[config.mk]
export PLATFORM = ihp-sg13g2
export DESIGN_NAME = can_tx_multi_arbiter_flat
export DESIGN_NICKNAME = d
export VERILOG_FILES = /design/src/rtl/can_tx_multi_arbiter_pkg.sv /design/src/rtl/can_tx_multi_arbiter_if.sv /design/src/rtl/can_tx_multi_arbiter_arb_select.sv /design/src/rtl/can_tx_multi_arbiter.sv /design/src/flat_wrapper.sv
export SDC_FILE = /design/constraint.sdc
export NUM_CORES = 1
export LEC_CHECK = 0
export ABC_AREA = 1
export BUFFER_PORTS_ARGS = -buffer_cell sg13g2_buf_2
export CORE_AREA = 18 18 209 212
export DETAILED_ROUTE_END_ITERATION = 16
export DIE_AREA = 0 0 227 230
export PLACE_DENSITY_LB_ADDON = 0.15
export SETUP_SLACK_MARGIN = 0.05
export SYNTH_ARGS = -nofsm -noshare
export SYNTH_HDL_FRONTEND = slang
export SYNTH_SLANG_ARGS = --single-unit
[constraint.sdc]
create_clock -name i_sys_clk -period 3.61 [get_ports i_sys_clk]
set_input_delay 0.5415 -clock i_sys_clk [delete_from_list [all_inputs] [get_ports i_sys_clk]]
set_output_delay 0.5415 -clock i_sys_clk [all_outputs]
set_load 0.01 [all_outputs]
[src/rtl/can_tx_multi_arbiter_pkg.sv]
// Shared types and helpers for the multi-source CAN TX arbiter.
// Holds the FSM state enum, the arbitration mode codes and the frame-ID extractor.
package can_tx_pkg;

    typedef enum logic [2:0] {
        IDLE,
        ARB,
        LOAD,
        SEND,
        WAIT_DONE
    } state_t;

    localparam logic MODE_FIXED = 1'b0;
    localparam logic MODE_ID    = 1'b1;

    // Upper bounds for get_id; callers zero-extend their word and truncate the result.
    localparam int MAX_WORD_W = 1024;
    localparam int MAX_ID_W   = 32;

    function automatic logic [MAX_ID_W-1:0] get_id(input logic [MAX_WORD_W-1:0] word,
                                                   input int unsigned         lsb);
        logic [MAX_WORD_W-1:0] shifted;
        shifted = word >> lsb;
        return shifted[MAX_ID_W-1:0];
    endfunction

endpackage

[src/rtl/can_tx_multi_arbiter_if.sv]
// Source/transmitter signal bundle of the CAN TX arbiter.
// master = arbiter side, slave = sources plus transmit engine.
interface can_tx_multi_arbiter_if #(
    parameter int NUM_SRC = 4,
    parameter int DATA_W  = 128
);
    localparam int IDX_W = $clog2(NUM_SRC);

    logic [NUM_SRC-1:0]        i_req;
    logic [NUM_SRC*DATA_W-1:0] i_data;
    logic                      i_busy_can;
    logic [NUM_SRC-1:0]        o_rd_en;
    logic [DATA_W-1:0]         o_send_data;
    logic                      o_send_en;
    logic [IDX_W-1:0]          o_grant_idx;
    logic                      o_tx_done;

    modport master (
        input  i_req, i_data, i_busy_can,
        output o_rd_en, o_send_data, o_send_en, o_grant_idx, o_tx_done
    );

    modport slave (
        output i_req, i_data, i_busy_can,
        input  o_rd_en, o_send_data, o_send_en, o_grant_idx, o_tx_done
    );

endinterface

[src/rtl/can_tx_multi_arbiter_arb_select.sv]
// Combinational winner select: aged requesters first (lowest index), else
// lowest requesting index (MODE_FIXED) or smallest ID with index tie-break (MODE_ID).
module can_tx_arb_select
    import can_tx_pkg::*;
#(
    parameter int NUM_SRC = 4,
    parameter int ID_W    = 11,
    parameter int IDX_W   = $clog2(NUM_SRC)
) (
    input  logic                    mode,
    input  logic [NUM_SRC-1:0]      req,
    input  logic [NUM_SRC*ID_W-1:0] ids,
    input  logic [NUM_SRC-1:0]      aged,
    output logic [IDX_W-1:0]        win_idx,
    output logic                    win_valid
);

    logic [NUM_SRC-1:0] aged_req;
    logic [ID_W-1:0]    best_id;
    logic               found;

    assign aged_req = aged & req;

    always_comb begin
        // NOTE: every output gets a default first so no path can infer a latch.
        win_idx   = '0;
        win_valid = |req;
        best_id   = '0;
        found     = 1'b0;
        if (|aged_req) begin
            for (int k = NUM_SRC - 1; k >= 0; k--) begin
                if (aged_req[k]) win_idx = IDX_W'(k);
            end
        end else if (mode == MODE_FIXED) begin
            for (int k = NUM_SRC - 1; k >= 0; k--) begin
                if (req[k]) win_idx = IDX_W'(k);
            end
        end else begin
            // Strict '<' keeps the earlier (lower) index on equal IDs.
            for (int k = 0; k < NUM_SRC; k++) begin
                if (req[k] && (!found || (ids[k*ID_W +: ID_W] < best_id))) begin
                    found   = 1'b1;
                    best_id = ids[k*ID_W +: ID_W];
                    win_idx = IDX_W'(k);
                end
            end
        end
    end

endmodule

[src/rtl/can_tx_multi_arbiter.sv]
// TX arbiter: picks one of NUM_SRC sources per frame, pops it, holds the frame for
// the CAN transmitter and tracks completion via busy. Aging enabled by CAN_TX_AGING_EN.
module can_tx_multi_arbiter
    import can_tx_pkg::*;
#(
    parameter int NUM_SRC   = 4,
    parameter int DATA_W    = 128,
    parameter int ID_W      = 11,
    parameter int ID_LSB    = 117,
    parameter int AGE_LIMIT = 8
) (
    input  logic                  i_sys_clk,
    input  logic                  i_reset,
    input  logic                  i_cen,
    input  logic                  i_mode,
    can_tx_multi_arbiter_if.master bus
);

    localparam int IDX_W = $clog2(NUM_SRC);

    state_t                    state_q, state_d;
    logic [IDX_W-1:0]          win_idx_q;
    logic [DATA_W-1:0]         latch_q;
    logic                      tx_done_q;
    logic [NUM_SRC*ID_W-1:0]   ids;
    logic [NUM_SRC-1:0]        aged;
    logic [IDX_W-1:0]          sel_idx;
    logic                      sel_valid;
    logic                      arb_fire;

    for (genvar k = 0; k < NUM_SRC; k++) begin : g_id
        assign ids[k*ID_W +: ID_W] =
            ID_W'(get_id(MAX_WORD_W'(bus.i_data[k*DATA_W +: DATA_W]), ID_LSB));
    end

    can_tx_arb_select #(
        .NUM_SRC (NUM_SRC),
        .ID_W    (ID_W),
        .IDX_W   (IDX_W)
    ) u_select (
        .mode      (i_mode),
        .req       (bus.i_req),
        .ids       (ids),
        .aged      (aged),
        .win_idx   (sel_idx),
        .win_valid (sel_valid)
    );

    assign arb_fire = (state_q == ARB) && i_cen && !bus.i_busy_can && sel_valid;

    always_comb begin
        state_d = state_q;
        unique case (state_q)
            IDLE:      if (i_cen) state_d = ARB;
            ARB: begin
                if (!i_cen)       state_d = IDLE;
                else if (arb_fire) state_d = LOAD;
            end
            LOAD:      state_d = SEND;
            SEND:      if (bus.i_busy_can) state_d = WAIT_DONE;
            WAIT_DONE: if (!bus.i_busy_can) state_d = i_cen ? ARB : IDLE;
            default:   state_d = IDLE;
        endcase
    end

    always_ff @(posedge i_sys_clk) begin
        if (i_reset) begin
            state_q   <= IDLE;
            win_idx_q <= '0;
            latch_q   <= '0;
            tx_done_q <= 1'b0;
        end else begin
            // NOTE: non-blocking throughout so every register sees pre-edge values.
            state_q   <= state_d;
            tx_done_q <= (state_q == WAIT_DONE) && !bus.i_busy_can;
            if (arb_fire) win_idx_q <= sel_idx;
            if (state_q == LOAD) latch_q <= bus.i_data[win_idx_q*DATA_W +: DATA_W];
        end
    end

`ifdef CAN_TX_AGING_EN
    localparam int AGE_W = $clog2(AGE_LIMIT + 1);

    logic [AGE_W-1:0] age_q [NUM_SRC];

    always_ff @(posedge i_sys_clk) begin
        if (i_reset) begin
            for (int k = 0; k < NUM_SRC; k++) age_q[k] <= '0;
        end else if (arb_fire) begin
            for (int k = 0; k < NUM_SRC; k++) begin
                if (sel_idx == IDX_W'(k) || !bus.i_req[k])
                    age_q[k] <= '0;
                else if (age_q[k] != AGE_W'(AGE_LIMIT))
                    age_q[k] <= age_q[k] + 1'b1;
            end
        end
    end

    for (genvar k = 0; k < NUM_SRC; k++) begin : g_aged
        assign aged[k] = (age_q[k] == AGE_W'(AGE_LIMIT));
    end
`else
    assign aged = '0;
`endif

    assign bus.o_rd_en     = (state_q == LOAD) ? (NUM_SRC'(1) << win_idx_q) : '0;
    assign bus.o_send_en   = (state_q == SEND);
    assign bus.o_send_data = latch_q;
    assign bus.o_grant_idx = win_idx_q;
    assign bus.o_tx_done   = tx_done_q;

endmodule
[src/flat_wrapper.sv]
// flat-port wrapper written by rule: the top's interface ports become plain ports
module can_tx_multi_arbiter_flat import can_tx_pkg::*;
#(
    parameter int NUM_SRC   = 4,
    parameter int DATA_W    = 128,
    parameter int ID_W      = 11,
    parameter int ID_LSB    = 117,
    parameter int AGE_LIMIT = 8
)
  (i_sys_clk, i_reset, i_cen, i_mode, bus_i_req, bus_i_data, bus_i_busy_can, bus_o_rd_en, bus_o_send_data, bus_o_send_en, bus_o_grant_idx, bus_o_tx_done);
  can_tx_multi_arbiter_if #(.NUM_SRC(NUM_SRC), .DATA_W(DATA_W)) bus_i ();
  input  logic i_sys_clk;
  input  logic i_reset;
  input  logic i_cen;
  input  logic i_mode;
  input wire logic [$bits(bus_i.i_req)-1:0] bus_i_req;
  input wire logic [$bits(bus_i.i_data)-1:0] bus_i_data;
  input wire logic [$bits(bus_i.i_busy_can)-1:0] bus_i_busy_can;
  output wire logic [$bits(bus_i.o_rd_en)-1:0] bus_o_rd_en;
  output wire logic [$bits(bus_i.o_send_data)-1:0] bus_o_send_data;
  output wire logic [$bits(bus_i.o_send_en)-1:0] bus_o_send_en;
  output wire logic [$bits(bus_i.o_grant_idx)-1:0] bus_o_grant_idx;
  output wire logic [$bits(bus_i.o_tx_done)-1:0] bus_o_tx_done;
  assign bus_i.i_req = bus_i_req;
  assign bus_i.i_data = bus_i_data;
  assign bus_i.i_busy_can = bus_i_busy_can;
  assign bus_o_rd_en = bus_i.o_rd_en;
  assign bus_o_send_data = bus_i.o_send_data;
  assign bus_o_send_en = bus_i.o_send_en;
  assign bus_o_grant_idx = bus_i.o_grant_idx;
  assign bus_o_tx_done = bus_i.o_tx_done;
  can_tx_multi_arbiter #(.NUM_SRC(NUM_SRC), .DATA_W(DATA_W), .ID_W(ID_W), .ID_LSB(ID_LSB), .AGE_LIMIT(AGE_LIMIT)) u_core (.i_sys_clk(i_sys_clk), .i_reset(i_reset), .i_cen(i_cen), .i_mode(i_mode), .bus(bus_i));
endmodule
==> results of run 1 <==
==> where the power goes <==
group	switching [mW]	internal (mW)
combinational	1.25	0.866
sequential	0.178	2.71
clock	0.559	1.32
total	1.99	4.90
==> area by class of cell <==
cell class	instances	area, um^2	share of cell area (%)
clock inverters	6	32.7	0.132
repair buffers	806	7060	28.6
tie cells	134	973	3.93
multi-input cells	845	8320	33.7
clock buffers	49	1500	6.09
flip-flops and latches	134	6560	26.6
inverters	49	267	1.08
==> sequential cells by signal, summed over array words and instances, names as in the netlist <==
signal / flops
u_core.state_q: 3
u_core.bus.o_grant_idx: 2
u_core.bus.o_tx_done: 1
u_core.bus.o_send_data: 128
==> worst max-delay path, delay by kind of cell <==
kind | cells | cell delay (ns)
compound gates | 4 | 0.42
buf+inv | 6 | 0.76
simple gates | 25 | 1.75
==> cell families (layout without fill, tap and decap cells) <==
logic type	after synthesis	after routing	share of synthesized area [%]
flops	134	134	40.8
other cells	1	134	0.0451
simple gates	286	286	15.4
compound gates	558	558	36.1
xor+xnor	1	1	0.0901
buf+inv	157	910	7.58
==> worst max-delay path by stage <==
stage / from / to / slack (ns) / cells past startpoint
after floorplan: bus_i_req[0] / u_core.bus.o_grant_idx[0] / 0.69 / 39
after global placement: bus_i_req[0] / u_core.bus.o_grant_idx[0] / 0.19 / 37
after detailed placement: bus_i_req[0] / u_core.bus.o_grant_idx[0] / 0.08 / 37
after CTS: bus_i_req[0] / u_core.bus.o_grant_idx[0] / 0.45 / 37
after global routing: bus_i_req[0] / u_core.bus.o_grant_idx[0] / 0.08 / 37
final: bus_i_req[0] / u_core.bus.o_grant_idx[0] / 0.39 / 35
==> through the flow <==
stage          area [um^2]  std cells
3_5_place_dp         23200       1968
2_1_floorplan        17100       1270
3_3_place_gp         23200       1968
5_1_grt              24700       2023
4_1_cts              24700       2023
6_report             24700       2023
==> cells in the final DEF (no fill, tap or decap) <==
cell type,netlist,final
buf_2,0,662
a21oi_1,208,208
o21ai_1,144,144
buf_1,98,143
dfrbpq_1,134,134
tiehi,1,134
a221oi_1,90,90
a22oi_1,88,88
nor2b_1,84,84
nand2_1,61,61
inv_1,49,55
nor2_1,44,44
and2_1,43,43
buf_8,4,33
a21o_1,27,27
nand2_2,24,24
buf_16,2,16
nand3_1,9,9
nor3_1,7,7
nand2b_1,5,5
nor2_2,3,3
nor4_2,2,2
nor4_1,2,2
nor2b_2,1,1
a21oi_2,1,1
xnor2_1,1,1
nand4_1,1,1
buf_4,4,1
==> metal layers <==
metal | global-route usage, % | vias to the layer above | part of all wire, %
Metal5 | 0 | - | 0.088
Metal2 | 36.9 | 5621 | 47
Metal1 | - | 5906 | -
Metal3 | 26.3 | 548 | 47
Metal4 | 0.350 | 8 | 5.2
==> results by group, run 1 <==
Run status
  – Result of the run: finished with violations
  – Violated checks: max-fanout violations

Power
  – Total design power: between 6 and 7 mW
  – Total power density per cell area: 279 nW/um^2
  – Maximum VDD drop: between 5 and 6 mV
  – Leakage component of the power: about 910 nW

Floorplanning
  – Top-level port count: about 660
  – Placeable core area: about 37000 um^2
  – Vert. Die Dim: about 230 um
  – Number of well taps: 0
  – Overall die area: approximately 52000 um^2
  – Starting utilization of the core area: 43.9%
  – Number of standard-cell rows in the floorplan: just over 50
  – Die X-Extent: 227 um

Logic synthesis
  – Top-count cell post-synth: a21oi_1
  – Cell Area, Synth: approximately 16000 um^2
  – Most used flip-flop cell after synthesis: dfrbpq_1
  – Most instantiated cells after synthesis: 208 x a21oi_1, 144 x o21ai_1, 134 x dfrbpq_1
  – Synth area leaders: dfrbpq_1 41%, a21oi_1 12%, a221oi_1 8.1%
  – Area share of the largest cell type after synthesis: roughly two fifths
  – Number of warning messages in the yosys log: 1
  – Number of instances in the synthesized netlist: approximately 1100
  – Average instance area after synthesis: about 14 um^2
  – Sequential fraction of the synthesis area: just over 40%
  – Count of state elements after synthesis: 134
  – Distinct cells, synth: 27
  – Leading area contributor after synthesis: dfrbpq_1

Critical path
  – Cell type of the slowest stage on the worst timing path: buf_1
  – Capture point of the worst reg-to-reg path: u_core.bus.o_send_data[73]
  – Element type at the critical path start: input pin
  – Type of destination of the critical path: flip-flop
  – Minimum setup slack among reg-to-reg paths: about 1.5 ns
  – Longest individual stage delay on the worst path: 0.18 ns
  – Worst Path Class, Setup: input pin to flip-flop
  – Most used cell, CP: nand2_2
  – Worst endpoint data arrival time: about 3.5 ns
  – Data required, critical path: between 3 and 4 ns
  – R2R Path Start: u_core.bus.o_grant_idx[0]
  – Maximum fanout along the worst path: 8
  – R2r worst-path depth: 9

Run
  – Count of max-cap constraint violations: 0

Detailed routing
  – Detail-routed via count per cell: between 5 and 6
  – Pre-Repair DR Iteration Count: 5
  – Number of nets still failing antenna checks after routing: 0
  – Wire length after detailed routing: 65.1 mm
  – Length of routed wiring on Metal2: 30.8 mm
  – 1st-iter DRT viols: ~1100
  – Routed length on Metal4: between 3 and 4 mm
  – Sum of Metal3 wire segment lengths after detailed routing: 30.8 mm
  – Detailed-route wire length per cell: approximately 32 um
  – Via Count: ~12000
  – Post-detailed-route DRC marker count: 0

Layout
  – Layout overhead on the synthesized area: 53.4%
  – Fraction of final layout cells sized beyond drive strength 1: 36.7%
  – Final Net Count: 2540
  – # fillers: just under 2000
  – Post-route core utilization: roughly 67%
  – Diode count: 0

Global route
  – Antenna violations before repair: 0
  – Largest net degree at the start of global routing: 17
  – Global-route wire length before repair: 90.9 mm
  – Global router's overall resource usage: ~16%
  – Via count of the first global-routing pass: 11900
  – Final global-route overflow total: 0

Clock network
  – Setup Fix Bufs, Post-CTS: 0
  – TritonCTS clock tree: built
  – Buffer levels on the longest clock path: 3
  – CTS Buf Count: about 50
  – Root buffer cell: buf_8
  – Number of clock sinks seen by CTS: 134
  – Hold buffers post-CTS: 0
  – Source-to-sink clock delay at the later pin of the worst-skew pair: 0.37 ns
  – H-tree depth: 5
  – Cts repair resizes: 0
  – Reg clk slew, reported paths: 0.02 ns

Hold path
  – Min-delay worst type: flip-flop to flip-flop
  – Hold path startpoint: u_core.state_q[1]
  – Worst hold path endpoint: u_core.bus.o_tx_done
  – Hold path cells: 1

Placement
  – Setup Slack @ Placement: 0.0757 ns
  – Routability congestion estimate from global placement: 0.623
  – Post-DP HPWL: ~56 mm
  – Number of port buffers: around 660

STA
  – Maximum frequency from static timing analysis: slightly above 300 MHz
  – Part of the cycle the worst path needs: about nine tenths
  – Setup TNS: 0 ns
  – Hold violation total from the final report: 0
  – Slew at the pin with the worst max-slew slack: 0.590 ns
  – Setup slack after layout: about 0.39 ns
  – Final min period: ~3.2 ns
  – Worst clock skew on the final layout: 0.00777 ns
  – Tightest hold margin: approximately 0.29 ns
  – RSZ-0062 raised after global routing: no
  – Final setup fails: 0
  – Max_slew headroom: 76.5%
  – Number of slew-limit violations in the final report: 0
  – Max-fanout violation count: 1
Power figures use the tool's default switching activity.
==> inputs of run 2 (changes only) <==
--- a/config.mk
+++ b/config.mk
@@ -7,9 +7,12 @@
 export LEC_CHECK = 0
 export ABC_AREA = 1
 export BUFFER_PORTS_ARGS = -buffer_cell sg13g2_buf_2
+export CAP_MARGIN = 30
 export CORE_AREA = 18 18 209 212
+export CTS_BUF_LIST = sg13g2_buf_4 sg13g2_buf_8 sg13g2_buf_16
 export DETAILED_ROUTE_END_ITERATION = 16
 export DIE_AREA = 0 0 227 230
+export MAX_ROUTING_LAYER = Metal4
 export PLACE_DENSITY_LB_ADDON = 0.15
 export SETUP_SLACK_MARGIN = 0.05
 export SYNTH_ARGS = -nofsm -noshare
==> run 2 against run 1 <==
Net effect:
- the flow still finishes with violations (max-fanout violations)
- non-clock buffer count is the same
- routed wire length is 0.11% higher
- sequential share of layout area did not move
- via count shrank 0.41%
- worst setup slack lost 0.027 ns
- worst hold slack better by 0.0037 ns
- sequential power about the same
- combinational power hardly changed
- sequential cell count stayed put
- critical endpoint unchanged
- largest cell class unchanged
==> results by group, run 2 (synthesis gave the netlist of run 1 again) <==
Layout
  – Largest register FFs: 128 (unchanged)
  – Final Net Count: 2540 (unchanged)
  – Diode count: 0 (unchanged)
  – Area of all placed cells without fillers: 24700 um^2 (unchanged)
  – Fraction of final layout cells sized beyond drive strength 1: 36.7% (unchanged)
  – Layout overhead on the synthesized area: 53.4% (unchanged)
  – Most common cell after layout, fill and taps aside: buf_2
  – Most frequent cells in the layout: 662 x buf_2, 208 x a21oi_1, 144 x o21ai_1

Hold path
  – Min-delay worst type: flip-flop to flip-flop

Clock network
  – Cts repair resizes: 0 (unchanged)
  – Hold buffers post-CTS: 0 (unchanged)
  – Number of clock sinks seen by CTS: 134 (unchanged)
  – Source-to-sink clock delay at the later pin of the worst-skew pair: 0.37 ns (about the same)
  – Reg clk slew, reported paths: 0.02 ns (about the same)
  – Buffer levels on the longest clock path: 3 (unchanged)
  – Root buffer cell: buf_8
  – CTS Buf Count: 49 (unchanged)
  – Setup Fix Bufs, Post-CTS: 0 (unchanged)
  – H-tree depth: 5 (unchanged)
  – TritonCTS clock tree: built

Detailed routing
  – Detailed-route wire length per cell: 32.2 um (+0.11%)
  – Wire length after detailed routing: 65.1 mm (+0.11%)
  – Sum of Metal3 wire segment lengths after detailed routing: 30.8 mm (about the same)
  – Routed length on Metal4: 3.24 mm (-4.8%)
  – Pre-Repair DR Iteration Count: 5 (unchanged)
  – Length of routed wiring on Metal2: 31.1 mm (+1.0%)
  – Via Count: 12000 (-0.41%)
  – 1st-iter DRT viols: 1138 (-0.96%)
  – Post-detailed-route DRC marker count: 0 (unchanged)
  – Detail-routed via count per cell: 5.95 (-0.41%)
  – Number of nets still failing antenna checks after routing: 0 (unchanged)

Critical path
  – Minimum setup slack among reg-to-reg paths: 1.49 ns (-0.04 ns)
  – Maximum fanout along the worst path: 8 (unchanged)
  – Worst endpoint data arrival time: 3.48 ns (+0.02 ns)
  – Worst Path Class, Setup: input pin to flip-flop
  – Longest individual stage delay on the worst path: 0.19 ns (about the same)
  – Data required, critical path: 3.84 ns (about the same)
  – Type of destination of the critical path: flip-flop
  – Element type at the critical path start: input pin
  – Cell type of the slowest stage on the worst timing path: buf_1
  – Most used cell, CP: nand2_2

Floorplanning
  – Overall die area: 52200 um^2 (unchanged)
  – Vert. Die Dim: 230 um (unchanged)
  – Die X-Extent: 227 um (unchanged)
  – Number of standard-cell rows in the floorplan: 51 (unchanged)
  – Number of well taps: 0 (unchanged)
  – Placeable core area: 36700 um^2 (unchanged)
  – Starting utilization of the core area: 43.9% (unchanged)
  – Top-level port count: 657 (unchanged)

Run
  – Count of max-cap constraint violations: 0 (unchanged)

Power
  – Share of total power in the clock network: 27.2% (about the same)
  – Power dissipated by switching net loads: 2.00 mW (+0.12%)
  – Maximum VDD drop: 6.06 mV (+1.2%)
  – Switching portion of total power: 28.9% (about the same)
  – Internal power consumption: 4.90 mW (about the same)
  – Gate power share: 30.8% (about the same)
  – Leakage component of the power: 914 nW (unchanged)
  – Sequential cell fraction of total power: 42.0% (about the same)
  – Total power density per cell area: 279 nW/um^2 (about the same)

STA
  – Worst clock skew on the final layout: 0.00716 ns (-0.000613 ns)
  – Setup TNS: 0 ns (unchanged)
  – Final setup fails: 0 (unchanged)
  – Max_slew headroom: 76.0% (-0.44 points)
  – Final min period: 3.25 ns (+0.0271 ns)
  – Part of the cycle the worst path needs: 90.1% (+0.75 points)
  – RSZ-0062 raised after global routing: no
  – Maximum frequency from static timing analysis: 308 MHz (-0.83%)
  – Tightest hold margin: 0.298 ns (+0.00368 ns)
  – Hold violation total from the final report: 0 (unchanged)
  – Max-fanout violation count: 1 (unchanged)
  – Number of slew-limit violations in the final report: 0 (unchanged)
  – Slew at the pin with the worst max-slew slack: 0.601 ns (+0.0109 ns)

Placement
  – Routability congestion estimate from global placement: 0.787 (+26%)
  – Number of port buffers: 656 (unchanged)
  – Post-DP HPWL: 55.9 mm (unchanged)
  – Cell area reported after detailed placement: 23200 um^2 (unchanged)

Global route
  – Via count of the first global-routing pass: 12000 (+1.0%)
  – Final global-route overflow total: 0 (unchanged)
  – Global router's overall resource usage: 21.7% (+6.1 points)
  – Global-route wire length before repair: 91.2 mm (+0.28%)
  – Antenna violations before repair: 0 (unchanged)
  – Largest net degree at the start of global routing: 17 (unchanged)

Run status
  – Result of the run: finished with violations
  – Violated checks: max-fanout violations
[run 2: cell counts in the layout (fill, tap and decap cells not counted)]
Identical to the previous run, type by type.
[run 2: per-stage QoR]
stage	util (%)	instances	worst slack (ns)	total power, mW
after floorplan	-	1270	0.693	3.94
after global placement	63.1	1968	0.195	4.95
final	67.3	2023	0.358	6.89
after global routing	67.3	2023	0.0776	7.21
after detailed placement	63.1	1968	0.0757	5.00
after CTS	67.3	2023	0.450	6.89
[run 2: layout make-up]
class / instances / area, um^2
fillers: 1950 / 12000
clock inverters: 6 / 32.7
tie cells: 134 / 973
flip-flops and latches: 134 / 6560
clock buffers: 49 / 1500
inverters: 49 / 267
repair buffers: 806 / 7060
multi-input cells: 845 / 8320
[run 2: worst paths after layout]
check                            startpoint                         end  cells after the start
setup / recovery               bus_i_req[0]   u_core.bus.o_grant_idx[0]                     37
hold / removal            u_core.state_q[1]        u_core.bus.o_tx_done                      1
setup reg to reg  u_core.bus.o_grant_idx[0]  u_core.bus.o_send_data[86]                      9
hold reg to reg           u_core.state_q[1]        u_core.bus.o_tx_done                      1
[run 2: critical path: cells and delay by family]
kind                   cells  cell delay [ns]
buffers and inverters      7             0.82
AND/OR/NAND/NOR           25             1.63
AO/OA/AOI/OAI              5             0.51
[run 2: power groups by stage]
stage,sequential [mW],combinational [mW],clock (mW)
floorplan,2.97,0.970,0
global placement,2.88,2.07,0
detailed placement,2.91,2.09,0
CTS,2.89,2.10,1.89
global route,2.93,2.31,1.97
finish,2.89,2.12,1.88
[run 2: per-layer routing]
metal   up-vias  GRT usage (%)  part of all wire, %
Metal4        0          0.452                  5.0
Metal5        -              -                    0
Metal3      509           26.3                   47
Metal2     5613           36.9                   48
Metal1     5912              -                    -
